Note: the PDK is modified. The flow below ran on ASAP7 with modified .lib files, in which the cells' delays, pin capacitances and power were randomly rescaled. The results are therefore not those of the original ASAP7. The other PDK files (.lef, .gds, wire RC) are unchanged.

## config.mk

```make
export PLATFORM = asap7
export DESIGN_NAME = fb_stim_gen
export DESIGN_NICKNAME = d
export VERILOG_FILES = /design/src/rtl/fb_stim_gen_pkg.sv /design/src/rtl/fb_stim_gen_nco.sv /design/src/rtl/fb_stim_gen.sv
export SDC_FILE = /design/constraint.sdc
export NUM_CORES = 1
export LEC_CHECK = 0
export BUFFER_PORTS_ARGS = -buffer_cell BUFx3_ASAP7_75t_R
export CAP_MARGIN = 5
export CORE_MARGIN = 1
export CORE_UTILIZATION = 30
export CORNER = TC
export CTS_CLUSTER_DIAMETER = 20
export DETAILED_ROUTE_END_ITERATION = 8
export SLEW_MARGIN = 20
export SYNTH_ARGS = -nofsm -noshare
export SYNTH_HDL_FRONTEND = slang
export SYNTH_SLANG_ARGS = --single-unit
export TC_NLDM_LIB_FILES = /design/modified/asap7sc7p5t_AO_RVT_TT_nldm_211120.lib /design/modified/asap7sc7p5t_INVBUF_RVT_TT_nldm_220122.lib /design/modified/asap7sc7p5t_OA_RVT_TT_nldm_211120.lib /design/modified/asap7sc7p5t_SIMPLE_RVT_TT_nldm_211120.lib /design/modified/asap7sc7p5t_SEQ_RVT_TT_nldm_220123.lib
```

## constraint.sdc

```tcl
# times in ps, capacitances in fF
create_clock -name clk_50 -period 770 [get_ports clk_50]
set_input_delay 115.5 -clock clk_50 [delete_from_list [all_inputs] [get_ports clk_50]]
set_output_delay 115.5 -clock clk_50 [all_outputs]
set_load 2 [all_outputs]
```

## src/rtl/fb_stim_gen_pkg.sv

```systemverilog
`timescale 1ns/1ps
// Shared definitions for the PLL feedback stimulus generator.
// Mode codes, FSM state encoding and the default phase-kick offset.
// Purely declarative; no logic of its own.
package fb_stim_gen_pkg;

    localparam logic [1:0] MODE_CONST = 2'd0;
    localparam logic [1:0] MODE_SWEEP = 2'd1;

    // 90 degrees of a 16-bit phase accumulator
    localparam int unsigned PHASE_KICK_DEF = 32'h0000_4000;

    typedef enum logic [2:0] {
        ST_IDLE     = 3'd0,
        ST_CONST    = 3'd1,
        ST_SWEEP_UP = 3'd2,
        ST_SWEEP_DN = 3'd3,
        ST_DROP     = 3'd4
    } state_t;

    // States in which the accumulator advances and fb_out may toggle
    function automatic logic is_running(input state_t s);
        return (s == ST_CONST) || (s == ST_SWEEP_UP) || (s == ST_SWEEP_DN);
    endfunction

endpackage

```

## src/rtl/fb_stim_gen_nco.sv

```systemverilog
`timescale 1ns/1ps
// Purpose: phase accumulator NCO producing the fb_out square wave and a rising-edge tick.
// Latency: fb_out / period_tick registered, 1 cycle after the accumulate they reflect.
// Backpressure: none; run=0 holds the accumulator and forces fb_out low.
module nco_core
    import fb_stim_gen_pkg::*;
#(
    parameter int          ACC_BITS   = 16,
    parameter int          FREQ_BITS  = 10,
    parameter int unsigned PHASE_KICK = PHASE_KICK_DEF
) (
    input  logic                 clk_50,
    input  logic                 rst,
    input  logic                 run,
    input  logic [FREQ_BITS-1:0] freq,
    input  logic                 kick,
    output logic                 fb_out,
    output logic                 period_tick
);

    localparam logic [ACC_BITS-1:0] KICK_OFS = ACC_BITS'(PHASE_KICK);

    logic [ACC_BITS-1:0] acc;
    logic [ACC_BITS-1:0] acc_next;
    logic [ACC_BITS-1:0] freq_ext;
    logic                fb_next;

    // Next phase: hold when stopped, otherwise add the zero-extended word plus optional kick
    always_comb begin
        freq_ext = ACC_BITS'(freq);
        acc_next = acc;
        if (run) begin
            acc_next = acc + freq_ext;
            if (kick) begin
                acc_next = acc_next + KICK_OFS;
            end
        end
        fb_next = run & acc_next[ACC_BITS-1];
    end

    // Accumulator, square-wave output and rising-edge tick registers
    always_ff @(posedge clk_50 or posedge rst) begin
        if (rst) begin
            acc         <= '0;
            fb_out      <= 1'b0;
            period_tick <= 1'b0;
        end else begin
            acc         <= acc_next;
            fb_out      <= fb_next;
            period_tick <= fb_next & ~fb_out;
        end
    end

endmodule

```

## src/rtl/fb_stim_gen.sv

```systemverilog
`timescale 1ns/1ps
// Purpose: programmable square-wave source for the PLL feedback input (const, sweep, dropout, kick).
// Latency: mode/frequency changes reach the accumulator in the same edge they are registered.
// Backpressure: none; drop_req while dropping and kicks outside running states are ignored.
module fb_stim_gen
    import fb_stim_gen_pkg::*;
#(
    parameter int          ACC_BITS   = 16,
    parameter int          FREQ_BITS  = 10,
    parameter int unsigned SWEEP_DIV  = 50000,
    parameter int unsigned DROP_CYC   = 100000,
    parameter int unsigned PHASE_KICK = PHASE_KICK_DEF
) (
    input  logic                 clk_50,
    input  logic                 rst,
    input  logic                 enable,
    input  logic [1:0]           mode,
    input  logic [FREQ_BITS-1:0] freq_word,
    input  logic [FREQ_BITS-1:0] sweep_lo,
    input  logic [FREQ_BITS-1:0] sweep_hi,
    input  logic                 drop_req,
    input  logic                 phase_kick,
    output logic                 fb_out,
    output logic [FREQ_BITS-1:0] freq_cur,
    output logic                 dropping,
    output logic                 period_tick
);

    localparam int SW_W = (SWEEP_DIV > 1) ? $clog2(SWEEP_DIV) : 1;
    localparam int DW   = (DROP_CYC > 1) ? $clog2(DROP_CYC) : 1;
    localparam logic [SW_W-1:0] SW_LAST   = SW_W'(SWEEP_DIV - 1);
    localparam logic [DW-1:0]   DROP_LAST = DW'(DROP_CYC - 1);

    state_t               state, state_nxt, ret_state, ret_state_nxt;
    logic [FREQ_BITS-1:0] freq_nxt, ret_freq, ret_freq_nxt, freq_inc, freq_dec;
    logic [SW_W-1:0]      step_ctr, step_nxt;
    logic [DW-1:0]        drop_ctr, drop_nxt;
    logic                 nco_run, nco_kick;

    // Next-state, frequency and counter logic; enable low overrides everything
    always_comb begin
        state_nxt     = state;
        freq_nxt      = freq_cur;
        step_nxt      = step_ctr;
        drop_nxt      = drop_ctr;
        ret_state_nxt = ret_state;
        ret_freq_nxt  = ret_freq;
        freq_inc      = freq_cur + 1'b1;
        freq_dec      = freq_cur - 1'b1;

        if (!enable) begin
            state_nxt = ST_IDLE;
            freq_nxt  = '0;
            step_nxt  = '0;
            drop_nxt  = '0;
        end else begin
            case (state)
                ST_IDLE: begin
                    if (mode == MODE_SWEEP) begin
                        state_nxt = ST_SWEEP_UP;
                        freq_nxt  = sweep_lo;
                        step_nxt  = '0;
                    end else begin
                        state_nxt = ST_CONST;
                        freq_nxt  = freq_word;
                    end
                end
                ST_CONST, ST_SWEEP_UP, ST_SWEEP_DN: begin
                    if (drop_req) begin
                        state_nxt     = ST_DROP;
                        drop_nxt      = DROP_LAST;
                        ret_state_nxt = state;
                        ret_freq_nxt  = freq_cur;
                    end else if (state == ST_CONST) begin
                        if (mode == MODE_SWEEP) begin
                            state_nxt = ST_SWEEP_UP;
                            freq_nxt  = sweep_lo;
                            step_nxt  = '0;
                        end else begin
                            freq_nxt = freq_word;
                        end
                    end else if (mode != MODE_SWEEP) begin
                        state_nxt = ST_CONST;
                        freq_nxt  = freq_word;
                    end else if (sweep_lo >= sweep_hi) begin
                        // Degenerate range: park on the lower bound
                        state_nxt = ST_SWEEP_UP;
                        freq_nxt  = sweep_lo;
                        step_nxt  = '0;
                    end else begin
                        step_nxt = (step_ctr == SW_LAST) ? '0 : step_ctr + 1'b1;
                        if (step_ctr == SW_LAST) begin
                            // Out-of-range values (bounds moved) clamp to the violated bound
                            if (state == ST_SWEEP_UP) begin
                                if (freq_cur < sweep_lo) begin
                                    freq_nxt = sweep_lo;
                                end else if (freq_cur >= sweep_hi) begin
                                    freq_nxt  = sweep_hi;
                                    state_nxt = ST_SWEEP_DN;
                                end else begin
                                    freq_nxt = freq_inc;
                                    if (freq_inc == sweep_hi) state_nxt = ST_SWEEP_DN;
                                end
                            end else begin
                                if (freq_cur > sweep_hi) begin
                                    freq_nxt = sweep_hi;
                                end else if (freq_cur <= sweep_lo) begin
                                    freq_nxt  = sweep_lo;
                                    state_nxt = ST_SWEEP_UP;
                                end else begin
                                    freq_nxt = freq_dec;
                                    if (freq_dec == sweep_lo) state_nxt = ST_SWEEP_UP;
                                end
                            end
                        end
                    end
                end
                ST_DROP: begin
                    if (drop_ctr == '0) begin
                        state_nxt = ret_state;
                        freq_nxt  = ret_freq;
                    end else begin
                        drop_nxt = drop_ctr - 1'b1;
                    end
                end
                default: state_nxt = ST_IDLE;
            endcase
        end

        // The NCO follows the state being entered, so fb_out masking lines up with dropping
        nco_run  = is_running(state_nxt);
        nco_kick = phase_kick & is_running(state);
    end

    // FSM, frequency, counter and saved-context registers
    always_ff @(posedge clk_50 or posedge rst) begin
        if (rst) begin
            state     <= ST_IDLE;
            freq_cur  <= '0;
            step_ctr  <= '0;
            drop_ctr  <= '0;
            ret_state <= ST_IDLE;
            ret_freq  <= '0;
            dropping  <= 1'b0;
        end else begin
            state     <= state_nxt;
            freq_cur  <= freq_nxt;
            step_ctr  <= step_nxt;
            drop_ctr  <= drop_nxt;
            ret_state <= ret_state_nxt;
            ret_freq  <= ret_freq_nxt;
            dropping  <= (state_nxt == ST_DROP);
        end
    end

    nco_core #(
        .ACC_BITS   (ACC_BITS),
        .FREQ_BITS  (FREQ_BITS),
        .PHASE_KICK (PHASE_KICK)
    ) u_nco (
        .clk_50      (clk_50),
        .rst         (rst),
        .run         (nco_run),
        .freq        (freq_nxt),
        .kick        (nco_kick),
        .fb_out      (fb_out),
        .period_tick (period_tick)
    );

endmodule

```

## asap7_excerpts/config.mk

```make
# From asap7/config.mk (excerpt)
# The design's config.mk overrides what is set with ?=.
export DONT_USE_CELLS          = *x1p*_ASAP7* *xp*_ASAP7*
export DONT_USE_CELLS          += SDF* ICG*
export MIN_ROUTING_LAYER       ?= M2
export MIN_CLK_ROUTING_LAYER   ?= M4
export MAX_ROUTING_LAYER       ?= M7
```

## asap7_excerpts/tech.lef

```lef
# From asap7/lef/asap7_tech_1x_201209.lef (excerpt)
LAYER M2
  TYPE ROUTING ;
  DIRECTION HORIZONTAL ;
  WIDTH 0.018 ;
  PITCH 0.045 0.036 ;
END M2
LAYER M3
  TYPE ROUTING ;
  DIRECTION VERTICAL ;
  PITCH 0.036 ;
  WIDTH 0.018 ;
END M3
LAYER M4
  TYPE ROUTING ;
  DIRECTION HORIZONTAL ;
  PITCH 0.048 ;
  WIDTH 0.024 ;
END M4
LAYER M5
  TYPE ROUTING ;
  DIRECTION VERTICAL ;
  PITCH 0.048 ;
  WIDTH 0.024 ;
END M5
LAYER M6
  TYPE ROUTING ;
  DIRECTION HORIZONTAL ;
  PITCH 0.064 ;
  WIDTH 0.032 ;
END M6
LAYER M7
  TYPE ROUTING ;
  DIRECTION VERTICAL ;
  PITCH 0.064 ;
  WIDTH 0.032 ;
  TYPE ROUTING ;
  DIRECTION VERTICAL ;
END M7
# From asap7/lef/asap7sc7p5t_28_R_1x_220121a.lef (excerpt)
SITE asap7sc7p5t
  CLASS CORE ;
  SIZE 0.054 BY 0.270 ;
END asap7sc7p5t
```

## asap7_excerpts/setRC.tcl

```tcl
# From asap7/setRC.tcl (excerpt)
# kohm/um and fF/um, for estimates until the routed wires are extracted.
set_layer_rc -layer M2 -resistance 4.62311E-02 -capacitance 1.84542E-01
set_layer_rc -layer M3 -resistance 3.63251E-02 -capacitance 1.53955E-01
set_layer_rc -layer M4 -resistance 2.03083E-02 -capacitance 1.89434E-01
set_layer_rc -layer M5 -resistance 1.93005E-02 -capacitance 1.71593E-01
set_layer_rc -layer M6 -resistance 1.18619E-02 -capacitance 1.76146E-01
set_layer_rc -layer M7 -resistance 1.25311E-02 -capacitance 1.47030E-01
set_wire_rc -signal -resistance 3.23151E-02 -capacitance 1.73323E-01
set_wire_rc -clock -resistance 5.13971E-02 -capacitance 1.44549E-01
```

## asap7_excerpts/modified/cells.lib

```liberty
/* modified .lib: these are not the original PDK's values */
/* Excerpt of the modified library that the flow read. Cells: for some kinds of gate, the type with
   the most total area after synthesis of run 1. Some cells of the worst setup path after layout of
   run 1 are included. Some of that path's arcs have their delay table, with only the index points
   near the path's slews and loads. Where several tables fit an arc's edges, the slowest sets its
   delay; tables that set no delay on this path are left out. Further tables are examples, with
   their first few index points only. Units and nominal conditions, the same in each file, are given
   once. Other cells, attributes and tables are omitted. */
/* /design/modified/asap7sc7p5t_AO_RVT_TT_nldm_211120.lib (modified) */
library (asap7sc7p5t_AO_RVT_TT_nldm_211120) {
  delay_model : table_lookup;
  capacitive_load_unit (1,ff);
  leakage_power_unit : "1pW";
  time_unit : "1ps";
  voltage_unit : "1V";
  input_threshold_pct_fall : 50;
  input_threshold_pct_rise : 50;
  nom_voltage : 0.7;
  output_threshold_pct_fall : 50;
  output_threshold_pct_rise : 50;
  slew_lower_threshold_pct_fall : 10;
  slew_lower_threshold_pct_rise : 10;
  slew_upper_threshold_pct_fall : 90;
  slew_upper_threshold_pct_rise : 90;
  lu_table_template (delay_template_7x7_x1) {
    variable_1 : input_net_transition;
    variable_2 : total_output_net_capacitance;
  }
  cell (AO21x1_ASAP7_75t_R) {
    area : 0.08748;
    leakage_power () {
      value : 178.36;
    }
    pin (Y) {
      direction : output;
      function : "(A1 * A2) + (B)";
      max_capacitance : 46.08;
    }
    pin (A1) {
      direction : input;
      capacitance : 0.561585;
      rise_capacitance : 0.561585;
      fall_capacitance : 0.552954;
    }
    pin (A2) {
      direction : input;
      capacitance : 0.57572;
      rise_capacitance : 0.57572;
      fall_capacitance : 0.575306;
    }
    pin (B) {
      direction : input;
      capacitance : 0.576444;
      rise_capacitance : 0.570155;
      fall_capacitance : 0.576444;
    }
  }
  cell (AO221x1_ASAP7_75t_R) {
    area : 0.1458;
    pin (Y) {
      direction : output;
      function : "(A1 * A2) + (B1 * B2) + (C)";
      max_capacitance : 46.08;
      timing () {
        related_pin : "C";
        timing_sense : positive_unate;
        timing_type : combinational;
        when : "(A1 * !A2 * B1 * !B2)";
        cell_fall (delay_template_7x7_x1) {
          index_1 ("5, 10");
          index_2 ("0.72, 1.44");
          values ( \
            "27.2822, 30.6144", \
            "28.4342, 31.7811" \
          );
        }
      }
    }
    pin (A1) {
      direction : input;
      capacitance : 0.476629;
      rise_capacitance : 0.46957;
      fall_capacitance : 0.476629;
    }
    pin (A2) {
      direction : input;
      capacitance : 0.441982;
      rise_capacitance : 0.439746;
      fall_capacitance : 0.441982;
    }
    pin (B1) {
      direction : input;
      capacitance : 0.523014;
      rise_capacitance : 0.522821;
      fall_capacitance : 0.523014;
    }
    pin (B2) {
      direction : input;
      capacitance : 0.489804;
      rise_capacitance : 0.489804;
      fall_capacitance : 0.484199;
    }
    pin (C) {
      direction : input;
      capacitance : 0.486475;
      rise_capacitance : 0.480005;
      fall_capacitance : 0.486475;
    }
  }
}
/* /design/modified/asap7sc7p5t_INVBUF_RVT_TT_nldm_220122.lib (modified) */
library (asap7sc7p5t_INVBUF_RVT_TT_nldm_211120) {
  lu_table_template (delay_template_7x7_x1) {
    variable_1 : input_net_transition;
    variable_2 : total_output_net_capacitance;
  }
  cell (BUFx2_ASAP7_75t_R) {
    area : 0.0729;
    leakage_power () {
      value : 294.68;
    }
    pin (Y) {
      direction : output;
      function : "A";
      max_capacitance : 92.16;
    }
    pin (A) {
      direction : input;
      capacitance : 0.507565;
      rise_capacitance : 0.507565;
      fall_capacitance : 0.507518;
    }
  }
  cell (BUFx3_ASAP7_75t_R) {
    area : 0.08748;
    pin (Y) {
      direction : output;
      function : "A";
      max_capacitance : 92.16;
      timing () {
        related_pin : "A";
        timing_sense : positive_unate;
        timing_type : combinational;
        cell_fall (delay_template_7x7_x1) {
          index_1 ("20, 40");
          index_2 ("1.44, 2.88, 5.76");
          values ( \
            "17.618, 19.3891, 22.3782", \
            "22.5829, 24.4461, 27.5343" \
          );
        }
      }
    }
    pin (A) {
      direction : input;
      capacitance : 0.59811;
      rise_capacitance : 0.59811;
      fall_capacitance : 0.598088;
    }
  }
  cell (INVx1_ASAP7_75t_R) {
    area : 0.04374;
    leakage_power () {
      value : 113.573;
    }
    pin (Y) {
      direction : output;
      function : "!A";
      max_capacitance : 46.08;
      timing () {
        related_pin : "A";
        timing_sense : negative_unate;
        timing_type : combinational;
        cell_fall (delay_template_7x7_x1) {
          index_1 ("40, 80");
          index_2 ("0.72, 1.44");
          values ( \
            "16.3209, 21.9218", \
            "21.3497, 29.173" \
          );
        }
      }
    }
    pin (A) {
      direction : input;
      capacitance : 0.743914;
      rise_capacitance : 0.743914;
      fall_capacitance : 0.743576;
    }
  }
}
/* /design/modified/asap7sc7p5t_OA_RVT_TT_nldm_211120.lib (modified) */
library (asap7sc7p5t_OA_RVT_TT_nldm_211120) {
  lu_table_template (delay_template_7x7_x1) {
    variable_1 : input_net_transition;
    variable_2 : total_output_net_capacitance;
  }
  power_lut_template (power_template_7x7_x1) {
    variable_1 : input_transition_time;
    variable_2 : total_output_net_capacitance;
  }
  cell (OA211x2_ASAP7_75t_R) {
    area : 0.11664;
    pin (Y) {
      direction : output;
      function : "(A1 * B * C) + (A2 * B * C)";
      max_capacitance : 92.16;
      timing () {
        related_pin : "C";
        timing_sense : positive_unate;
        timing_type : combinational;
        when : "(A1 * A2 * B)";
        cell_fall (delay_template_7x7_x1) {
          index_1 ("5, 10, 20");
          index_2 ("1.44, 2.88");
          values ( \
            "44.407, 49.2728", \
            "46.3775, 51.2717", \
            "50.5248, 55.4137" \
          );
        }
      }
    }
    pin (A1) {
      direction : input;
      capacitance : 0.507616;
      rise_capacitance : 0.502448;
      fall_capacitance : 0.507616;
    }
    pin (A2) {
      direction : input;
      capacitance : 0.537584;
      rise_capacitance : 0.537317;
      fall_capacitance : 0.537584;
    }
    pin (B) {
      direction : input;
      capacitance : 0.409564;
      rise_capacitance : 0.409564;
      fall_capacitance : 0.403051;
    }
    pin (C) {
      direction : input;
      capacitance : 0.420632;
      rise_capacitance : 0.420632;
      fall_capacitance : 0.41169;
    }
  }
  cell (OA21x2_ASAP7_75t_R) {
    area : 0.10206;
    leakage_power () {
      value : 264.955;
    }
    pin (Y) {
      direction : output;
      function : "(A1 * B) + (A2 * B)";
      max_capacitance : 92.16;
      internal_power () {
        related_pin : "B";
        when : "(!A1 * A2)";
        rise_power (power_template_7x7_x1) {
          index_1 ("5, 10");
          index_2 ("1.44, 2.88");
          values ( \
            "0.248866, 0.260893", \
            "0.243561, 0.255225" \
          );
        }
      }
    }
    pin (A1) {
      direction : input;
      capacitance : 0.576871;
      rise_capacitance : 0.569031;
      fall_capacitance : 0.576871;
    }
    pin (A2) {
      direction : input;
      capacitance : 0.608287;
      rise_capacitance : 0.607281;
      fall_capacitance : 0.608287;
    }
    pin (B) {
      direction : input;
      capacitance : 0.59556;
      rise_capacitance : 0.59556;
      fall_capacitance : 0.587715;
    }
  }
}
/* /design/modified/asap7sc7p5t_SIMPLE_RVT_TT_nldm_211120.lib (modified) */
library (asap7sc7p5t_SIMPLE_RVT_TT_nldm_211120) {
  lu_table_template (delay_template_7x7_x1) {
    variable_1 : input_net_transition;
    variable_2 : total_output_net_capacitance;
  }
  power_lut_template (power_template_7x7_x1) {
    variable_1 : input_transition_time;
    variable_2 : total_output_net_capacitance;
  }
  cell (AND2x2_ASAP7_75t_R) {
    area : 0.08748;
    leakage_power () {
      value : 205.207;
    }
    pin (Y) {
      direction : output;
      function : "(A * B)";
      max_capacitance : 92.16;
    }
    pin (A) {
      direction : input;
      capacitance : 0.44466;
      rise_capacitance : 0.44466;
      fall_capacitance : 0.432495;
    }
    pin (B) {
      direction : input;
      capacitance : 0.484216;
      rise_capacitance : 0.483943;
      fall_capacitance : 0.484216;
    }
  }
  cell (AND3x1_ASAP7_75t_R) {
    area : 0.08748;
    pin (Y) {
      direction : output;
      function : "(A * B * C)";
      max_capacitance : 46.08;
      timing () {
        related_pin : "B";
        timing_sense : positive_unate;
        timing_type : combinational;
        cell_fall (delay_template_7x7_x1) {
          index_1 ("10, 20, 40");
          index_2 ("0.72, 1.44, 2.88");
          values ( \
            "17.1781, 19.986, 25.1183", \
            "20.7462, 23.5604, 28.7002", \
            "26.11, 29.0277, 34.2834" \
          );
        }
      }
    }
    pin (A) {
      direction : input;
      capacitance : 0.542575;
      rise_capacitance : 0.541974;
      fall_capacitance : 0.542575;
    }
    pin (B) {
      direction : input;
      capacitance : 0.508774;
      rise_capacitance : 0.508774;
      fall_capacitance : 0.497813;
    }
    pin (C) {
      direction : input;
      capacitance : 0.508107;
      rise_capacitance : 0.508107;
      fall_capacitance : 0.496135;
    }
  }
  cell (FAx1_ASAP7_75t_R) {
    area : 0.20412;
    pin (CON) {
      direction : output;
      function : "(!A * !B) + (!A * !CI) + (!B * !CI)";
      max_capacitance : 46.08;
      timing () {
        related_pin : "CI";
        timing_sense : negative_unate;
        timing_type : combinational;
        when : "(!A * B)";
        cell_rise (delay_template_7x7_x1) {
          index_1 ("5, 10");
          index_2 ("1.44, 2.88, 5.76");
          values ( \
            "28.987, 42.5781, 69.4998", \
            "30.7943, 44.3966, 71.571" \
          );
        }
      }
    }
    pin (SN) {
      direction : output;
      function : "(A * B * !CI) + (A * !B * CI) + (!A * B * CI) + (!A * !B * !CI)";
      max_capacitance : 46.08;
    }
    pin (A) {
      direction : input;
      capacitance : 1.71734;
      rise_capacitance : 1.71389;
      fall_capacitance : 1.71734;
    }
    pin (B) {
      direction : input;
      capacitance : 1.87691;
      rise_capacitance : 1.87611;
      fall_capacitance : 1.87691;
    }
    pin (CI) {
      direction : input;
      capacitance : 1.40479;
      rise_capacitance : 1.40276;
      fall_capacitance : 1.40479;
    }
  }
  cell (MAJx2_ASAP7_75t_R) {
    area : 0.13122;
    leakage_power () {
      value : 334.29;
    }
    pin (Y) {
      direction : output;
      function : "(A * B) + (A * C) + (B * C)";
      max_capacitance : 92.16;
    }
    pin (A) {
      direction : input;
      capacitance : 0.561761;
      rise_capacitance : 0.561419;
      fall_capacitance : 0.561761;
    }
    pin (B) {
      direction : input;
      capacitance : 1.06005;
      rise_capacitance : 1.05164;
      fall_capacitance : 1.06005;
    }
    pin (C) {
      direction : input;
      capacitance : 0.901469;
      rise_capacitance : 0.901469;
      fall_capacitance : 0.900687;
    }
  }
  cell (NAND2x1_ASAP7_75t_R) {
    area : 0.08748;
    leakage_power () {
      value : 106.746;
    }
    pin (Y) {
      direction : output;
      function : "(!A) + (!B)";
      max_capacitance : 46.08;
      timing () {
        related_pin : "B";
        timing_sense : negative_unate;
        timing_type : combinational;
        cell_rise (delay_template_7x7_x1) {
          index_1 ("5, 10, 20");
          index_2 ("0.72, 1.44");
          values ( \
            "9.09252, 12.4012", \
            "10.975, 14.2221", \
            "14.3731, 18.1223" \
          );
        }
      }
    }
    pin (A) {
      direction : input;
      capacitance : 1.03969;
      rise_capacitance : 1.03969;
      fall_capacitance : 1.00167;
    }
    pin (B) {
      direction : input;
      capacitance : 1.03985;
      rise_capacitance : 1.03829;
      fall_capacitance : 1.03985;
    }
  }
  cell (NOR2x1_ASAP7_75t_R) {
    area : 0.08748;
    leakage_power () {
      value : 114.888;
    }
    pin (Y) {
      direction : output;
      function : "(!A * !B)";
      max_capacitance : 46.08;
      timing () {
        related_pin : "A";
        timing_sense : negative_unate;
        timing_type : combinational;
        cell_rise (delay_template_7x7_x1) {
          index_1 ("5, 10");
          index_2 ("0.72, 1.44, 2.88");
          values ( \
            "11.8701, 15.4584, 22.5274", \
            "13.7931, 17.4097, 24.5155" \
          );
        }
      }
    }
    pin (A) {
      direction : input;
      capacitance : 1.3218;
      rise_capacitance : 1.27214;
      fall_capacitance : 1.3218;
    }
    pin (B) {
      direction : input;
      capacitance : 1.34268;
      rise_capacitance : 1.34268;
      fall_capacitance : 1.33942;
    }
  }
  cell (OR3x1_ASAP7_75t_R) {
    area : 0.08748;
    leakage_power () {
      value : 119.532;
    }
    pin (Y) {
      direction : output;
      function : "(A) + (B) + (C)";
      max_capacitance : 46.08;
    }
    pin (A) {
      direction : input;
      capacitance : 0.780792;
      rise_capacitance : 0.780792;
      fall_capacitance : 0.778024;
    }
    pin (B) {
      direction : input;
      capacitance : 0.730042;
      rise_capacitance : 0.715101;
      fall_capacitance : 0.730042;
    }
    pin (C) {
      direction : input;
      capacitance : 0.730419;
      rise_capacitance : 0.714084;
      fall_capacitance : 0.730419;
    }
  }
  cell (OR3x2_ASAP7_75t_R) {
    area : 0.10206;
    pin (Y) {
      direction : output;
      function : "(A) + (B) + (C)";
      max_capacitance : 92.16;
      timing () {
        related_pin : "C";
        timing_sense : positive_unate;
        timing_type : combinational;
        cell_fall (delay_template_7x7_x1) {
          index_1 ("5, 10");
          index_2 ("2.88, 5.76");
          values ( \
            "33.7014, 39.3871", \
            "34.6773, 40.3497" \
          );
        }
      }
    }
    pin (A) {
      direction : input;
      capacitance : 0.780727;
      rise_capacitance : 0.780727;
      fall_capacitance : 0.779746;
    }
    pin (B) {
      direction : input;
      capacitance : 0.727468;
      rise_capacitance : 0.712458;
      fall_capacitance : 0.727468;
    }
    pin (C) {
      direction : input;
      capacitance : 0.76622;
      rise_capacitance : 0.750941;
      fall_capacitance : 0.76622;
    }
  }
  cell (TIEHIx1_ASAP7_75t_R) {
    area : 0.04374;
    leakage_power () {
      value : 1.5783;
    }
    pin (H) {
      direction : output;
      function : "1";
    }
  }
  cell (XNOR2x2_ASAP7_75t_R) {
    area : 0.16038;
    leakage_power () {
      value : 489.632;
    }
    pin (Y) {
      direction : output;
      function : "(A * B) + (!A * !B)";
      max_capacitance : 92.16;
      timing () {
        related_pin : "B";
        timing_sense : positive_unate;
        timing_type : combinational;
        when : "A";
        cell_fall (delay_template_7x7_x1) {
          index_1 ("5, 10, 20, 40");
          index_2 ("1.44, 2.88");
          values ( \
            "37.6651, 42.8679", \
            "39.4461, 44.6612", \
            "42.9434, 48.1676", \
            "49.5995, 54.8096" \
          );
        }
      }
      timing () {
        related_pin : "B";
        timing_sense : negative_unate;
        timing_type : combinational;
        when : "!A";
        cell_fall (delay_template_7x7_x1) {
          index_1 ("5, 10, 20, 40");
          index_2 ("1.44, 2.88");
          values ( \
            "49.1465, 54.4087", \
            "51.2829, 56.4964", \
            "55.063, 60.3115", \
            "60.713, 65.9546" \
          );
        }
      }
      internal_power () {
        related_pin : "B";
        when : "!A";
        rise_power (power_template_7x7_x1) {
          index_1 ("5, 10, 20");
          index_2 ("1.44, 2.88");
          values ( \
            "0.822681, 0.835849", \
            "0.81603, 0.828652", \
            "0.806235, 0.818857" \
          );
        }
      }
    }
    pin (A) {
      direction : input;
      capacitance : 1.02129;
      rise_capacitance : 1.01681;
      fall_capacitance : 1.02129;
    }
    pin (B) {
      direction : input;
      capacitance : 0.987365;
      rise_capacitance : 0.987365;
      fall_capacitance : 0.877559;
    }
  }
}
/* /design/modified/asap7sc7p5t_SEQ_RVT_TT_nldm_220123.lib (modified) */
library (asap7sc7p5t_SEQ_RVT_TT_nldm_220123) {
  lu_table_template (delay_template_7x7) {
    variable_1 : input_net_transition;
    variable_2 : total_output_net_capacitance;
  }
  power_lut_template (passive_power_template_7x1) {
    variable_1 : input_transition_time;
  }
  cell (DFFASRHQNx1_ASAP7_75t_R) {
    area : 0.37908;
    leakage_power () {
      value : 695.418;
    }
    pin (QN) {
      direction : output;
      function : "IQN";
      max_capacitance : 46.08;
      timing () {
        related_pin : "CLK";
        timing_sense : non_unate;
        timing_type : rising_edge;
        cell_rise (delay_template_7x7) {
          index_1 ("10, 20, 40, 80");
          index_2 ("0.72, 1.44, 2.88");
          values ( \
            "61.4924, 67.5069, 77.4073", \
            "65.3847, 71.4192, 81.3089", \
            "71.8564, 77.8725, 87.7749", \
            "81.0138, 87.0394, 96.9418" \
          );
        }
      }
    }
    pin (CLK) {
      direction : input;
      capacitance : 0.555479;
      rise_capacitance : 0.555479;
      fall_capacitance : 0.553315;
      internal_power () {
        when : "(!D * !RESETN * !SETN * !QN)";
        rise_power (passive_power_template_7x1) {
          index_1 ("5, 10, 20");
          values ( \
            "0.3845, 0.380316, 0.373288" \
          );
        }
      }
    }
    pin (D) {
      direction : input;
      capacitance : 0.674015;
      rise_capacitance : 0.674015;
      fall_capacitance : 0.670506;
    }
    pin (RESETN) {
      direction : input;
      capacitance : 0.887748;
      rise_capacitance : 0.887748;
      fall_capacitance : 0.884789;
    }
    pin (SETN) {
      direction : input;
      capacitance : 1.29534;
      rise_capacitance : 1.29269;
      fall_capacitance : 1.29534;
    }
    ff (IQN,IQNN) {
      clear : "!SETN";
      clocked_on : "CLK";
      next_state : "!D";
      preset : "!RESETN";
    }
  }
}
```

# results with the modified .lib
; After elaboration in Yosys (flattened, before gate mapping)
; Cells that the tools add are included.
[op_classes]
n_addsub = 6
mul = 0
div_mod_pow = 0
magnitude_cmp = 5
eq_ne = 19
n_shift = 0
mux = 45
n_bitwise = 4
reduce_logical = 10
[ops]
columns = operator, n
row1 = 16-bit two-way mux, 9
row2 = 10-bit two-way mux, 13
row3 = 17-bit two-way mux, 3
row4 = 3-bit two-way mux, 15
row5 = 17-bit one-hot mux with 2 select lines, 1
row6 = 16-bit one-hot mux with 2 select lines, 1
row7 = 10-bit one-hot mux with 3 select lines, 1
row8 = 10-bit == test, 2
row9 = 10-bit >= comparator, 2
row10 = 17-bit logical NOT, 1
row11 = 17-bit by 1-bit subtractor with 17-bit output (second input constant), 1
row12 = 16-bit by 1-bit adder with 16-bit output (second input constant), 1
row13 = 16-bit by 10-bit adder with 16-bit output, 1
row14 = 16-bit by 15-bit adder with 16-bit output (second input constant), 1
row15 = 16-bit == test (second input constant), 1
row16 = 3-bit by 2-bit == test with 1-bit output (second input constant), 4
row17 = 10-bit by 1-bit adder with 10-bit output (second input constant), 1
row18 = 10-bit > comparator, 1
row19 = 10-bit less-or-equal comparator, 1
row20 = 10-bit < comparator, 1
row21 = 10-bit by 1-bit subtractor with 10-bit output (second input constant), 1
row22 = 3-bit inequality test (second input constant), 3
row23 = 3-bit one-hot mux with 3 select lines, 1
row24 = 3-bit AND reduction, 3
row25 = other kinds (12), 20
[totals]
ff_bits = 78
latchBits = 0
mem_bits_rw = 0
rom_bits = 0
input_bits = 37
out_inout_bits = 13
word_cells = 100
mem_count = 0

; Logic depth before layout (Yosys ltp)
; Gate-level depths: netlist of run 1.
[depth]
depth_word = 19
ltp_mapped = 26

; By module
; A second synthesis of run 1 with hierarchy kept.
[unflattened]
hier_cells = 930
area_unflattened_um2 = 116.057
[by_module_without_submodules]
columns = module, instances, cells_each, area_each_um2
row1 = fb_stim_gen, 1, 777, 94.274
row2 = nco_core, 1, 153, 21.783

; Worst setup path after synthesis of run 1
; No wires, ideal clock.
[synth_path]
path_kind = input to register
start = in sweep_lo[6]
end = reg u_nco.acc[7]
setup_time_ps = 26.9
t_arrival_ps = 839.8
t_required_ps = 743.1
path_slack_ps = -96.7
path_stages = 24
n_path_buf = 3
cell_sequence = BUFx2 XNOR2x2 OR4x1 NOR3x1 OR3x1 BUFx2 NAND2x1 OA211x2 AOI21x1 AO21x1 AO221x1 AO221x1 OA211x2 BUFx2 NAND2x1 FAx1 FAx1 INVx1 MAJx2 OA211x2 OR3x1 XNOR2x2 AND2x2 XNOR2x2
[synth_via]
word_cells_on_any_way = 36
[synth_rtl]
columns = item, line
row1 = from (decl), fb_stim_gen.sv:19  ; input logic [FREQ_BITS-1:0] sweep_lo,
row2 = 10-bit less-or-equal comparator, fb_stim_gen.sv:107  ; end else if (freq_cur <= sweep_lo) begin
row3 = 10-bit two-way mux, fb_stim_gen.sv:107
row4 = 10-bit two-way mux, fb_stim_gen.sv:105  ; if (freq_cur > sweep_hi) begin
row5 = 10-bit two-way mux, fb_stim_gen.sv:94  ; if (state == ST_SWEEP_UP) begin
row6 = 10-bit two-way mux, fb_stim_gen.sv:92  ; if (step_ctr == SW_LAST) begin
row7 = 10-bit two-way mux *, fb_stim_gen.sv:85  ; end else if (sweep_lo >= sweep_hi) begin
row8 = 10-bit two-way mux *, fb_stim_gen.sv:82  ; end else if (mode != MODE_SWEEP) begin
row9 = 10-bit two-way mux *, fb_stim_gen.sv:74  ; end else if (state == ST_CONST) begin
row10 = 10-bit two-way mux *, fb_stim_gen.sv:69  ; if (drop_req) begin
row11 = 10-bit one-hot mux with 3 select lines *, fb_stim_gen.sv:57  ; case (state)
row12 = 10-bit two-way mux *, fb_stim_gen.sv:51  ; if (!enable) begin
row13 = via freq_nxt[0], fb_stim_gen.sv:35  ; logic [FREQ_BITS-1:0] freq_nxt, ret_freq, ret_freq_nxt, freq_inc, freq_dec;
row14 = 16-bit by 10-bit adder with 16-bit output *, fb_stim_gen_nco.sv:33  ; acc_next = acc + freq_ext;
row15 = 16-bit by 15-bit adder with 16-bit output, fb_stim_gen_nco.sv:35  ; acc_next = acc_next + KICK_OFS;
row16 = 16-bit two-way mux *, fb_stim_gen_nco.sv:34  ; if (kick) begin
row17 = to (signal assigned), fb_stim_gen_nco.sv:48  ; acc <= acc_next;
row18 = to (decl), fb_stim_gen_nco.sv:23  ; logic [ACC_BITS-1:0] acc;
; The timed path passes the listed nets; every way through them passes the cells marked *.
; A chain may end at the register's enable or synchronous reset.

; Worst setup path in the final report of run 1
[layout_path]
start = reg freq_cur[8]
end = reg u_nco.acc[7]
[layout_via]
elab_chain_len = 16
word_cells_on_any_way = 42
[layout_lines]
columns = item, line
row1 = from (decl), fb_stim_gen.sv:24  ; output logic [FREQ_BITS-1:0] freq_cur,
row2 = from (signal assigned), fb_stim_gen.sv:147  ; freq_cur <= freq_nxt;
row3 = branches (longest 16 deep; another with 16-bit by 10-bit adder with 16-bit output), --
; Several ways; the timed one is not identified.

; Use of the excerpt's cells after synthesis of run 1
[synth_cell_usage]
columns = cell_type, n, area_um2
row1 = DFFASRHQNx1, 78, 29.568
row2 = XNOR2x2, 51, 8.179
row3 = OA21x2, 73, 7.450
row4 = AO21x1, 72, 6.299
row5 = AND2x2, 65, 5.686
row6 = NAND2x1, 65, 5.686
row7 = BUFx2, 65, 4.738
row8 = AND3x1, 52, 4.549
row9 = NOR2x1, 46, 4.024
row10 = OR3x1, 46, 4.024
row11 = INVx1, 86, 3.762
row12 = AO221x1, 24, 3.499
row13 = OA211x2, 30, 3.499
row14 = MAJx2, 9, 1.181
row15 = BUFx3, 9, 0.787
row16 = FAx1, 2, 0.408
row17 = OR3x2, 1, 0.102
row18 = TIEHIx1, 1, 0.044
row19 = other types (33), 225, 31.114
row20 = total, 1000, 124.601

; Cell delays on the worst setup path of the routed design of run 1
; Extracted parasitics: loads include the wires, and delays are computed at the effective capacitance, not at the whole load.
[layout_launch]
path_kind = register to register
launch_clk_at_ps = 52.1
[layout_arcs]
columns = cell_type, pins, edges, input_wire_delay_ps, in_slew_ps, fanout, load_fF, cell_delay_ps, out_arrival_ps
row1 = DFFASRHQNx1, CLK to QN, rise to rise, 0.0, 22.2, 2, 1.73, 74.0, 126.1
row2 = BUFx3, A to Y, rise to rise, 0.3, 33.9, 1, 1.22, 18.9, 145.3
row3 = XNOR2x2, B to Y, rise to fall, 0.1, 7.2, 1, 0.80, 47.7, 193.2
row4 = OR4x1, D to Y, fall to fall, 0.1, 13.9, 2, 4.08, 45.3, 238.5
row5 = BUFx3, A to Y, fall to fall, 1.8, 34.4, 3, 2.95, 23.0, 263.2
row6 = OR3x2, C to Y, fall to fall, 0.3, 9.9, 6, 5.35, 39.4, 302.9
row7 = AND3x1, B to Y, fall to fall, 0.3, 24.9, 1, 0.56, 21.4, 324.7
row8 = AO221x1, C to Y, fall to fall, 0.0, 7.8, 1, 0.49, 26.9, 351.6
row9 = OA211x2, C to Y, fall to fall, 0.0, 9.8, 1, 0.77, 44.0, 395.6
row10 = OR5x1, C to Y, fall to fall, 0.1, 16.9, 1, 1.14, 41.4, 437.1
row11 = NAND2x1, B to Y, fall to rise, 0.1, 16.5, 1, 0.57, 12.4, 449.6
row12 = AO221x1, B1 to Y, rise to rise, 0.0, 14.6, 1, 0.60, 23.5, 473.1
row13 = AO221x1, B1 to Y, rise to rise, 0.0, 11.7, 2, 2.90, 32.8, 505.9
row14 = FAx1, A to CON, rise to fall, 0.2, 30.3, 1, 0.63, 24.1, 530.2
row15 = BUFx3, A to Y, fall to fall, 0.0, 37.5, 2, 2.25, 22.9, 553.2
row16 = FAx1, CI to CON, fall to rise, 0.2, 8.8, 2, 1.49, 30.7, 584.2
row17 = INVx1, A to Y, rise to fall, 0.1, 57.9, 1, 0.58, 17.3, 601.6
row18 = MAJx2, A to Y, fall to fall, 0.0, 19.3, 2, 1.36, 35.7, 637.4
row19 = OA211x2, B to Y, fall to fall, 0.1, 14.2, 2, 1.88, 47.3, 684.8
row20 = OR3x1, A to Y, fall to fall, 0.2, 20.5, 1, 0.98, 26.7, 711.7
row21 = XNOR2x2, B to Y, fall to fall, 0.1, 11.8, 1, 0.51, 36.7, 748.4
row22 = AND2x2, B to Y, fall to fall, 0.0, 12.8, 1, 0.91, 21.6, 770.1
row23 = XNOR2x2, B to Y, fall to rise, 0.1, 10.0, 1, 0.75, 40.6, 810.7
[layout_path_end]
t_arrival_ps = 810.8
t_required_ps = 801.0
path_slack_ps = -9.8

# results with the modified .lib
==> results of run 1 <==
==> report_power, final <==
part | internal, mW | switching [mW] | leakage [nW]
combinational | 0.471 | 0.309 | 176
clock | 0.0700 | 0.0451 | 4.20
sequential | 0.211 | 0.0333 | 30.1
==> synthesized netlist by cell type, types with 6 or more instances <==
library cell and instances:
INVx1 86, DFFASRHQNx1 78, OA21x2 73, AO21x1 72
AND2x2 65, BUFx2 65, NAND2x1 65, AND3x1 52
XNOR2x2 51, NOR2x1 46, OR3x1 46, OA211x2 30
AO221x1 24, AOI21x1 22, OR4x1 22, AND4x1 18
OAI21x1 17, OR2x2 16, AOI211x1 12, XNOR2x1 12
AO31x2 11, AO22x1 9, BUFx3 9, MAJx2 9
AND5x1 8, NOR3x1 8, OA31x2 8, OAI22x1 8
OR5x1 8, AO32x1 6
==> logic make-up (layout without fill, tap and decap cells) <==
kind of cell             after synthesis  count (layout)  share of synthesized area
buffers and inverters                170             300                     0.0839
flip-flops                            78              78                      0.237
AND/OR/NAND/NOR                      360             360                      0.269
AO/OA/AOI/OAI                        313             313                      0.309
XOR/XNOR                              67              67                     0.0876
adder cells (fa/ha/maj)               11              11                     0.0128
other                                  1              78                   0.000351
==> worst max-delay path by stage <==
stage / depth (start not counted) / slack [ps] / end / startpoint
floorplan: 25 / -73 / u_nco.acc[15] / sweep_hi[9]
global placement: 23 / -62 / u_nco.acc[7] / sweep_lo[9]
detailed placement: 23 / -64 / u_nco.acc[7] / sweep_lo[8]
CTS: 23 / -7 / u_nco.acc[7] / freq_cur[8]
global route: 25 / -31 / u_nco.acc[7] / freq_cur[8]
finish: 22 / -10 / u_nco.acc[7] / freq_cur[8]
==> sequential cells by signal, indices dropped and copies added (netlist names) <==
signal,flops
drop_ctr,17
step_ctr,16
ret_state,3
ret_freq,10
u_nco.acc,16
u_nco.fb_out,1
freq_cur,10
dropping,1
state,3
u_nco.period_tick,1
==> worst max-delay path, stage by stage, from the launching register on <==
cell and delay, ps:
DFFASRHQNx1 74, BUFx3 19, XNOR2x2 48, OR4x1 45, BUFx3 23, OR3x2 39
AND3x1 21, AO221x1 27, OA211x2 44, OR5x1 41, NAND2x1 12, AO221x1 24
AO221x1 33, FAx1 24, BUFx3 23, FAx1 31, INVx1 17, MAJx2 36
OA211x2 47, OR3x1 27, XNOR2x2 37, AND2x2 22, XNOR2x2 41
==> per-layer routing <==
layer | wire length, µm | track usage
M3 | 1670 | 0.162
M4 | 305 | 0.0160
M7 | 0 | 0
M5 | 74 | 0.0174
M2 | 1320 | 0.193
M6 | 4 | 0
==> repair_timing <==
action	4_1_cts	5_1_grt
pin swaps	9	6
setup buffers	8	4
setup endpoints to repair	12	11
resized for setup	2	3
==> cell type report <==
class / instances / area [µm²] / share of cell area
tie cells: 78 / 3.41 / 0.0234
clock inverters: 1 / 0.0583 / 0.000400
flip-flops and latches: 78 / 29.6 / 0.203
clock buffers: 12 / 1.47 / 0.0101
inverters: 90 / 4.07 / 0.0279
multi-input cells: 751 / 84.9 / 0.583
repair buffers: 197 / 17.8 / 0.122
well taps: 150 / 4.37 / 0.0300
==> through the flow <==
| stage | worst slack, ps | total power [mW] | instance area (µm²) |
|---|---|---|---|
| floorplan | -73.3 | 0.867 | 129 |
| global placement | -62.1 | 1.01 | 143 |
| detailed placement | -64.3 | 1.01 | 143 |
| CTS | -7.20 | 1.13 | 145 |
| global route | -31.4 | 1.17 | 146 |
| finish | -9.79 | 1.14 | 146 |
==> impl_results.md, run 1 <==
* Post-layout util at 0.354
* Layout fillers at 1986
* Vias at 10500
* # diodes at 0
* Max-Cap Viols at 0
* Drt pass-1 iters at 4
* VDD IR max at 2510 µV
* Drt via density at 7.72
* Total global routing overflow at 0
* Mean area per synthesized cell at 0.125 µm²
* Fraction of layout cells with a size suffix above 1 at 0.420
* I/O pin count at 50
* Starting Density at 0.303
* GPL Wtd Cong at roughly 0.65
* Critical-path maximum fanout at 6
* Nets@finish at 1244
* # port buffers at 49
* Final critical-path share of the clock period at 1.01
* FF-to-FF End: u_nco.acc[7]
* Setup violators final at 5
* Final Skew at 4.44 ps
* #FFs+latches synth at 78
* Kind of critical path: reg2reg
* Std-Cell Rows at 75
* Commonest non-fill, non-tap cell in the layout: BUFx3
* Worst setup margin at -9.79 ps
* CP required at 801 ps
* Max Root-Sink Buffers at 2
* Achievable Freq at 1280 MHz
* Post-Syn Area at 125 µm²
* Top_reg_cell synth: DFFASRHQNx1
* Worst-Margin Slew at 200 ps
* Most frequent cells in the layout: BUFx3, INVx1, DFFASRHQNx1, TIEHIx1, OA21x2
* Hold Vio Cnt, Final at 0
* Later-pin clock latency in the skew report at 52 ps
* Shortest period the worst path allows at 780 ps
* Total wire length at 3370 µm
* Distinct cells, synth at 51
* CP Launch Type: flop
* Area delta synth->final at 16.9%
* Pwr/cell area at between 7000 and 8000 nW/µm²
* Core Area at 411 µm²
* TNS Setup at -26.9 ps
* H-tree depth at 3
* Root buffer cell: BUFx4
* Seq/Total Area, Yosys at 0.237
* Synth async-reset ratio at 1.00
* Worst Path Arrival at 811 ps
* WL/cell at around 2.5 µm
* Area leader, netlist: DFFASRHQNx1
* Hold endpoint: ret_state[2]
* CTS tree: built
* Vias in the first global route at 9110
* GRT Util Overall at 0.0800
* YS warnings at 1
* RR Startpoint: freq_cur[8]
* CTS Buf Count at 9
* Initial DRC count at 228
* Status: complete, but fails checks
* Reg clk slew, reported paths at 22 ps
* Cts hold-fix bufs at 0
* Max-slew violation count at 0
* CP Capture Type: flop
* Non-Filler Instances at 1357
* Reg2reg path depth at 22
* R2R Setup Slk at -10 ps
* Die area at between 500 and 600 µm²
* Min-Delay Path Depth at 1
* Yosys top cell area share at 0.237
* Die H at between 20 and 25 µm
* Slew headroom at 0.375
* Placed Cells at 1332
* Main area contributors after synthesis: DFFASRHQNx1, XNOR2x2, OA21x2
* First-pass GRT wire length at 5080 µm
* Hold slack final at 62.7 ps
* Post-detail-place hpwl at 2650 µm
* Syn Inst Count at 1000
* CTS Sinks at 78
* Worst hold path type: reg2reg
* Remaining routing DRC violations at 0
* Failing checks: negative setup slack
* Hold Path Origin: ret_state[2]
* Die X at 22.4 µm
* Antenna Violating Nets Remaining at 0
* RSZ-0062 raised after global routing: yes
* Largest net degree at the start of global routing at 44
* Leakage power at ~210 nW
No activity file was read; power rests on OpenSTA's default activity.
==> inputs of run 2 (changes only) <==
- SYNTH_HIERARCHICAL: not set -> 1
- SYNTH_MINIMUM_KEEP_SIZE: not set -> 0
# results with the modified .lib
==> impl_results.md, run 2 <==
* Yosys top cell area share at 0.255
* Most flops, register: drop_ctr
* Antenna Violating Nets Remaining at 0
* Largest net degree at the start of global routing at 61
* Max Root-Sink Buffers at 2
* # diodes at 0
* Reg2reg path depth at 19
* Core Area at 381 µm²
* Commonest cells post-synth: INVx1, AO21x1, DFFASRHQNx1, NAND2x1
* RR Startpoint: drop_ctr[0]
* Most frequent CP cell: OA211x2
* Seq/Total Area, Yosys at 0.255
* Final Skew at 4.72 ps
* Total wire length at 2870 µm
* CTS tree: built
* Min-Delay Path Depth at 1
* Finished Cell Area at around 130 µm²
* M3 routed WL at ~1500 µm
* GRT Util Overall at 0.0732
* Pwr/cell area at 7670 nW/µm²
* Max reg flops at 17
* CP Launch Type: flop
* Hold Path Origin: ret_state[2]
* Post-layout util at 0.346
* I/O pin count at 50
* Drt via density at 7.52
* Max-slew violation count at 0
* Fraction of layout cells with a size suffix above 1 at 0.387
* Placement Cell Area at 129 µm²
* Reg clk slew, reported paths at roughly 24 ps
* CP required at 802 ps
* Final critical-path share of the clock period at 0.979
* Initial DRC count at 162
* Setup violators final at 0
* Worst-Margin Slew at 250 ps
* # port buffers at 49
* Top_reg_cell synth: DFFASRHQNx1
* First-pass GRT wire length at 4450 µm
* WL M4 at around 210 µm
* Distinct cells, synth at 48
* Hold endpoint: ret_state[2]
* Most frequent cells in the layout: BUFx3, INVx1, AO21x1
* Slew headroom at 0.219
* YS warnings at 33
* Die X at around 22 µm
* Later-pin clock latency in the skew report at 53 ps
* Std-Cell Rows at 72
* Layout fillers at roughly 1800
* Slowest-stage cell, CP: DFFASRHQNx1
* DRT M2 WL at 1160 µm
* Total global routing overflow at 0
* RSZ-0062 raised after global routing: yes
* Drt pass-1 iters at 4
* Root buffer cell: BUFx4
* FF-to-FF End: u_nco/period_tick
* #FFs+latches synth at 78
* Starting Density at 0.305
* Syn Inst Count at 930
* Critical-path maximum fanout at 8
* Leakage power at 178 nW
* Most common cell in the netlist: INVx1
* Post-Syn Area at 116 µm²
* Achievable Freq at 1330 MHz
* R2R Setup Slk at 16 ps
* WL/cell at 2.34 µm
* Area delta synth->final at 13.7%
* Remaining routing DRC violations at 0
* Main area contributors after synthesis: DFFASRHQNx1, XNOR2x2, AO21x1
* Critical path cell sequence: AND5x2, AND3x4, AND5x2, AND3x4, NOR2x2, NOR2x2, OA21x2, OA21x2, OAI21x1, INVx1, NOR2x1, FAx1, INVx1, OA211x2, OA31x2, OA211x2, AOI211x1, AND4x2, OA211x2
* CTS Buf Count at 9
* Die area at ~470 µm²
* Nets@finish at 1117
* H-tree depth at 3
* Area leader, netlist: DFFASRHQNx1
* Cts hold-fix bufs at 0
* Worst Path Arrival at just under 800 ps
* Max Used Layer: M5
* Vias in the first global route at 8389
* CTS Sinks at 78
* Post-detail-place hpwl at 2230 µm
* Kind of critical path: reg2reg
* Status: completed
* Largest regs: drop_ctr x17, step_ctr x16, u_nco/acc x16
* Post_cts resized at 0
* CP Capture Type: flop
* Worst hold path type: reg2reg
* Mean area per synthesized cell at ~0.12 µm²
* Hold Vio Cnt, Final at 0
* CP max stage delay at 82 ps
* Vias at around 9200
* Die H at 21.7 µm
* Commonest non-fill, non-tap cell in the layout: BUFx3
* VDD IR max at 2430 µV
* GPL Wtd Cong at 0.547
* Synth async-reset ratio at 1.00
* Shortest period the worst path allows at 754 ps
* Max-Cap Viols at 0
[run 2: layout make-up]
class | instances | area (µm²) | share of cell area
clock buffer | 15 | 2.08 | 0.0158
multi-input combinational | 690 | 77.0 | 0.583
clock inverter | 1 | 0.0583 | 0.000442
tap | 144 | 4.20 | 0.0318
timing repair buffer | 128 | 11.4 | 0.0866
sequential | 78 | 29.6 | 0.224
tie | 78 | 3.41 | 0.0259
inverter | 94 | 4.23 | 0.0320
[run 2: cell families (layout without fill, tap and decap cells)]
kind of cell,count (synthesis),in the layout,share of synthesized area
flip-flops,78,78,0.255
AND/OR/NAND/NOR,321,321,0.262
XOR/XNOR,69,69,0.0960
AO/OA/AOI/OAI,287,287,0.289
buffers and inverters,160,238,0.0827
adder cells (fa/ha/maj),13,13,0.0153
other,2,78,0.000754
[run 2: worst max path at each step]
stage                startpoint           endpoint  slack (ps)  cells past startpoint
finish              drop_ctr[0]  u_nco/period_tick          16                     19
global placement    sweep_lo[0]  u_nco/period_tick          -5                     20
global route        drop_ctr[0]  u_nco/period_tick        -0.3                     19
CTS                 drop_ctr[3]  u_nco/period_tick          14                     19
floorplan           sweep_lo[9]  u_nco/period_tick         -29                     21
detailed placement  sweep_lo[0]      u_nco/acc[15]          -6                     20
[run 2: repair_timing]
| action | in CTS | in global routing |
|---|---|---|
| setup buffers | 0 | 5 |
| endpoints found under the setup margin | 0 | 3 |
| hold endpoints to repair | 0 | 0 |
[run 2: layer usage]
| metal | global-route usage | vias to the layer above |
|---|---|---|
| M1 | - | 3497 |
| M6 | 0 | 0 |
| M7 | 0 | - |
| M3 | 0.155 | 449 |
| M5 | 0.0103 | 0 |
| M2 | 0.169 | 5256 |
| M4 | 0.0187 | 37 |
[run 2: critical path: cells and delay by family, from the launching register on]
family	cells	cell delay (ps)
buf+inv	2	41
simple gates	8	296
flops	1	82
fa+ha+maj	1	39
compound gates	8	268
[run 2: power by group]
part           switching (mW)  leakage [nW]  internal, mW  total, mW
Clock                  0.0489          6.19         0.100      0.149
Combinational           0.244           141         0.378      0.621
Sequential             0.0363          30.3         0.205      0.242
Total                   0.329           178         0.683       1.01
[run 2: metrics by stage]
| step | setup slack [ps] | total power, mW | instances | hold WS (ps) | TNS [ps] |
|---|---|---|---|---|---|
| after floorplan | -29.3 | 0.766 | 1006 | 65.3 | -97.1 |
| after global placement | -4.99 | 0.857 | 1207 | 67.2 | -9.55 |
| after detailed placement | -6.34 | 0.859 | 1207 | 67.8 | -10.8 |
| after CTS | 14.0 | 1.01 | 1223 | 67.9 | 0 |
| after global routing | -0.265 | 1.04 | 1228 | 69.1 | -0.265 |
| final | 16.4 | 1.01 | 1228 | 67.7 | 0 |
==> inputs of run 3 (changes only) <==
- BUFFER_PORTS_ARGS: -buffer_cell BUFx3_ASAP7_75t_R -> not set
- CORE_ASPECT_RATIO: not set -> 0.7
- DONT_BUFFER_PORTS: not set -> 1
# results with the modified .lib
==> impl_results.md, run 3 (synthesis results as in run 2) <==
* Critical-path maximum fanout at 4
* Worst-Margin Slew at 236 ps
* Area occupied by multi-input gates at between 70 and 80 µm²
* Pint at approximately 0.7 mW
* Root buffer cell: BUFx8
* RSZ-0062 raised after global routing: no
* Status: completed
* Commonest non-fill, non-tap cell in the layout: INVx1
* Leakage power at 162 nW
* VDD IR max at approximately 2500 µV
* Post-detail-place hpwl at approximately 2400 µm
* Sw Pwr at about 0.33 mW
* First-pass GRT wire length at 4550 µm
* Layout fillers at 1778
* Worst Path Arrival at slightly below 800 ps
* Antenna Violating Nets Remaining at 0
* CP Capture Type: flop
* Kind of critical path: reg2reg
* CP Launch Type: flop
* I/O pin count at 50
* Drt via density at 8.21
* Die X at between 20 and 30 µm
* Largest regs: drop_ctr x17, step_ctr x16, u_nco/acc x16
* Std-Cell Rows at 60
* Fraction of layout cells with a size suffix above 1 at 0.346
* Reg clk slew, reported paths at ~15 ps
* Remaining routing DRC violations at 0
* Sequential share of power at 0.238
* Max Root-Sink Buffers at 2
* Total wire length at 3080 µm
* Drt pass-1 iters at 4
* Final critical-path share of the clock period at 0.971
* Vias in the first global route at 7771
* Hold slack final at just under 50 ps
* Place WS at approximately 0.71 ps
* GPL Wtd Cong at just over 0.6
* Nets@finish at 1046
* Most frequent cells in the layout: INVx1, AO21x1, DFFASRHQNx1, TIEHIx1, NAND2x1
* Shortest period the worst path allows at 747 ps
* H-tree depth at 3
* CTS Sinks at 78
* Core Area at 380 µm²
* Slew headroom at 0.263
* R2R Setup Slk at 23 ps
* Worst setup margin at 22.7 ps
* CP required at 793 ps
* Setup violators final at 0
* Area delta synth->final at 8.48%
* GRT Util Overall at 0.0777
* Register area at a little under 30 µm²
* CTS Buf Count at 9
* Pwr/cell area at just over 8000 nW/µm²
* Sw frac at 0.329
* Clk pwr share at 0.175
* Post-layout util at 0.332
* Die area at 471 µm²
* Largest net degree at the start of global routing at 57
* Most flops, register: drop_ctr
* Max-Cap Viols at 0
* Vias at 9301
* Total global routing overflow at 0
* Initial DRC count at 267
* Worst hold path type: in2async
* Later-pin clock latency in the skew report at approximately 46 ps
* Max reg flops at 17
* Max-slew violation count at 0
* Achievable Freq at 1340 MHz
* CTS tree: built
* TNS Setup at 0 ps
* WL/cell at 2.72 µm
* Final Skew at around 4.4 ps
* # port buffers at 0
* Starting Density at 0.306
* Die H at 18.5 µm
* Hold Vio Cnt, Final at 0
* Gate power share at 0.586
* # diodes at 0
run 3: timing repair:
action | 4_1_cts | 5_1_grt
hold buffers | 0 | 0
endpoints found under the hold margin | 0 | 0
resized for setup | 0 | 2
endpoints found under the setup margin | 0 | 4
setup buffers | 0 | 8
run 3: path summary, 6_finish.rpt:
path                               from                end  depth (start not counted)
setup / recovery            freq_cur[4]  u_nco/period_tick                         19
hold / removal                      rst        freq_cur[9]                          1
setup reg to reg            freq_cur[4]  u_nco/period_tick                         19
hold reg to reg            ret_state[2]       ret_state[2]                          1
max in group asynchronous           rst        drop_ctr[5]                          3
min in group clk_50        ret_state[2]       ret_state[2]                          1
run 3: final cells by class:
type                    count  area share
multi-input cells         690       0.611
flip-flops and latches     78       0.235
repair buffers             57      0.0419
inverters                  94      0.0337
well taps                 120      0.0278
tie cells                  78      0.0271
clock buffers              12      0.0183
clock inverters             4     0.00486
run 3: metrics by stage:
stage	total power, mW	std cells	cell area (µm²)
finish	1.02	1133	126
floorplan	0.766	1006	120
detailed placement	0.827	1108	122
global route	1.04	1133	126
global placement	0.826	1108	122
CTS	1.01	1124	125
run 3: power by group through the flow:
| stage | clock, mW | combinational, mW | sequential [mW] |
|---|---|---|---|
| after floorplan | 0 | 0.526 | 0.240 |
| after global placement | 0 | 0.578 | 0.247 |
| after detailed placement | 0 | 0.580 | 0.247 |
| after CTS | 0.180 | 0.581 | 0.244 |
| after global routing | 0.183 | 0.615 | 0.245 |
| final | 0.178 | 0.596 | 0.242 |
run 3: critical path, stage by stage, from the launching register on:
cell and delay (ps):
DFFASRHQNx1 90, XNOR2x2 67, OR5x1 50, NOR3x1 22
AO31x2 31, NAND2x1 10, OA211x2 43, OR3x1 25
OA211x2 46, OAI21x1 27, INVx2 20, NOR2x1 23
FAx1 32, INVx1 18, OA211x2 42, OA31x2 42
OAI21x1 22, AOI211x1 28, AND4x2 48, OA211x2 36
run 3: per-layer routing:
metal | GRT usage | routed length (µm) | vias to the layer above
M5 | 0.0114 | 57 | 2
M2 | 0.212 | 1330 | 5269
M1 | - | - | 3352
M7 | 0 | 0 | -
M4 | 0.0336 | 420 | 56
M6 | 0 | 0 | 0
M3 | 0.128 | 1270 | 622
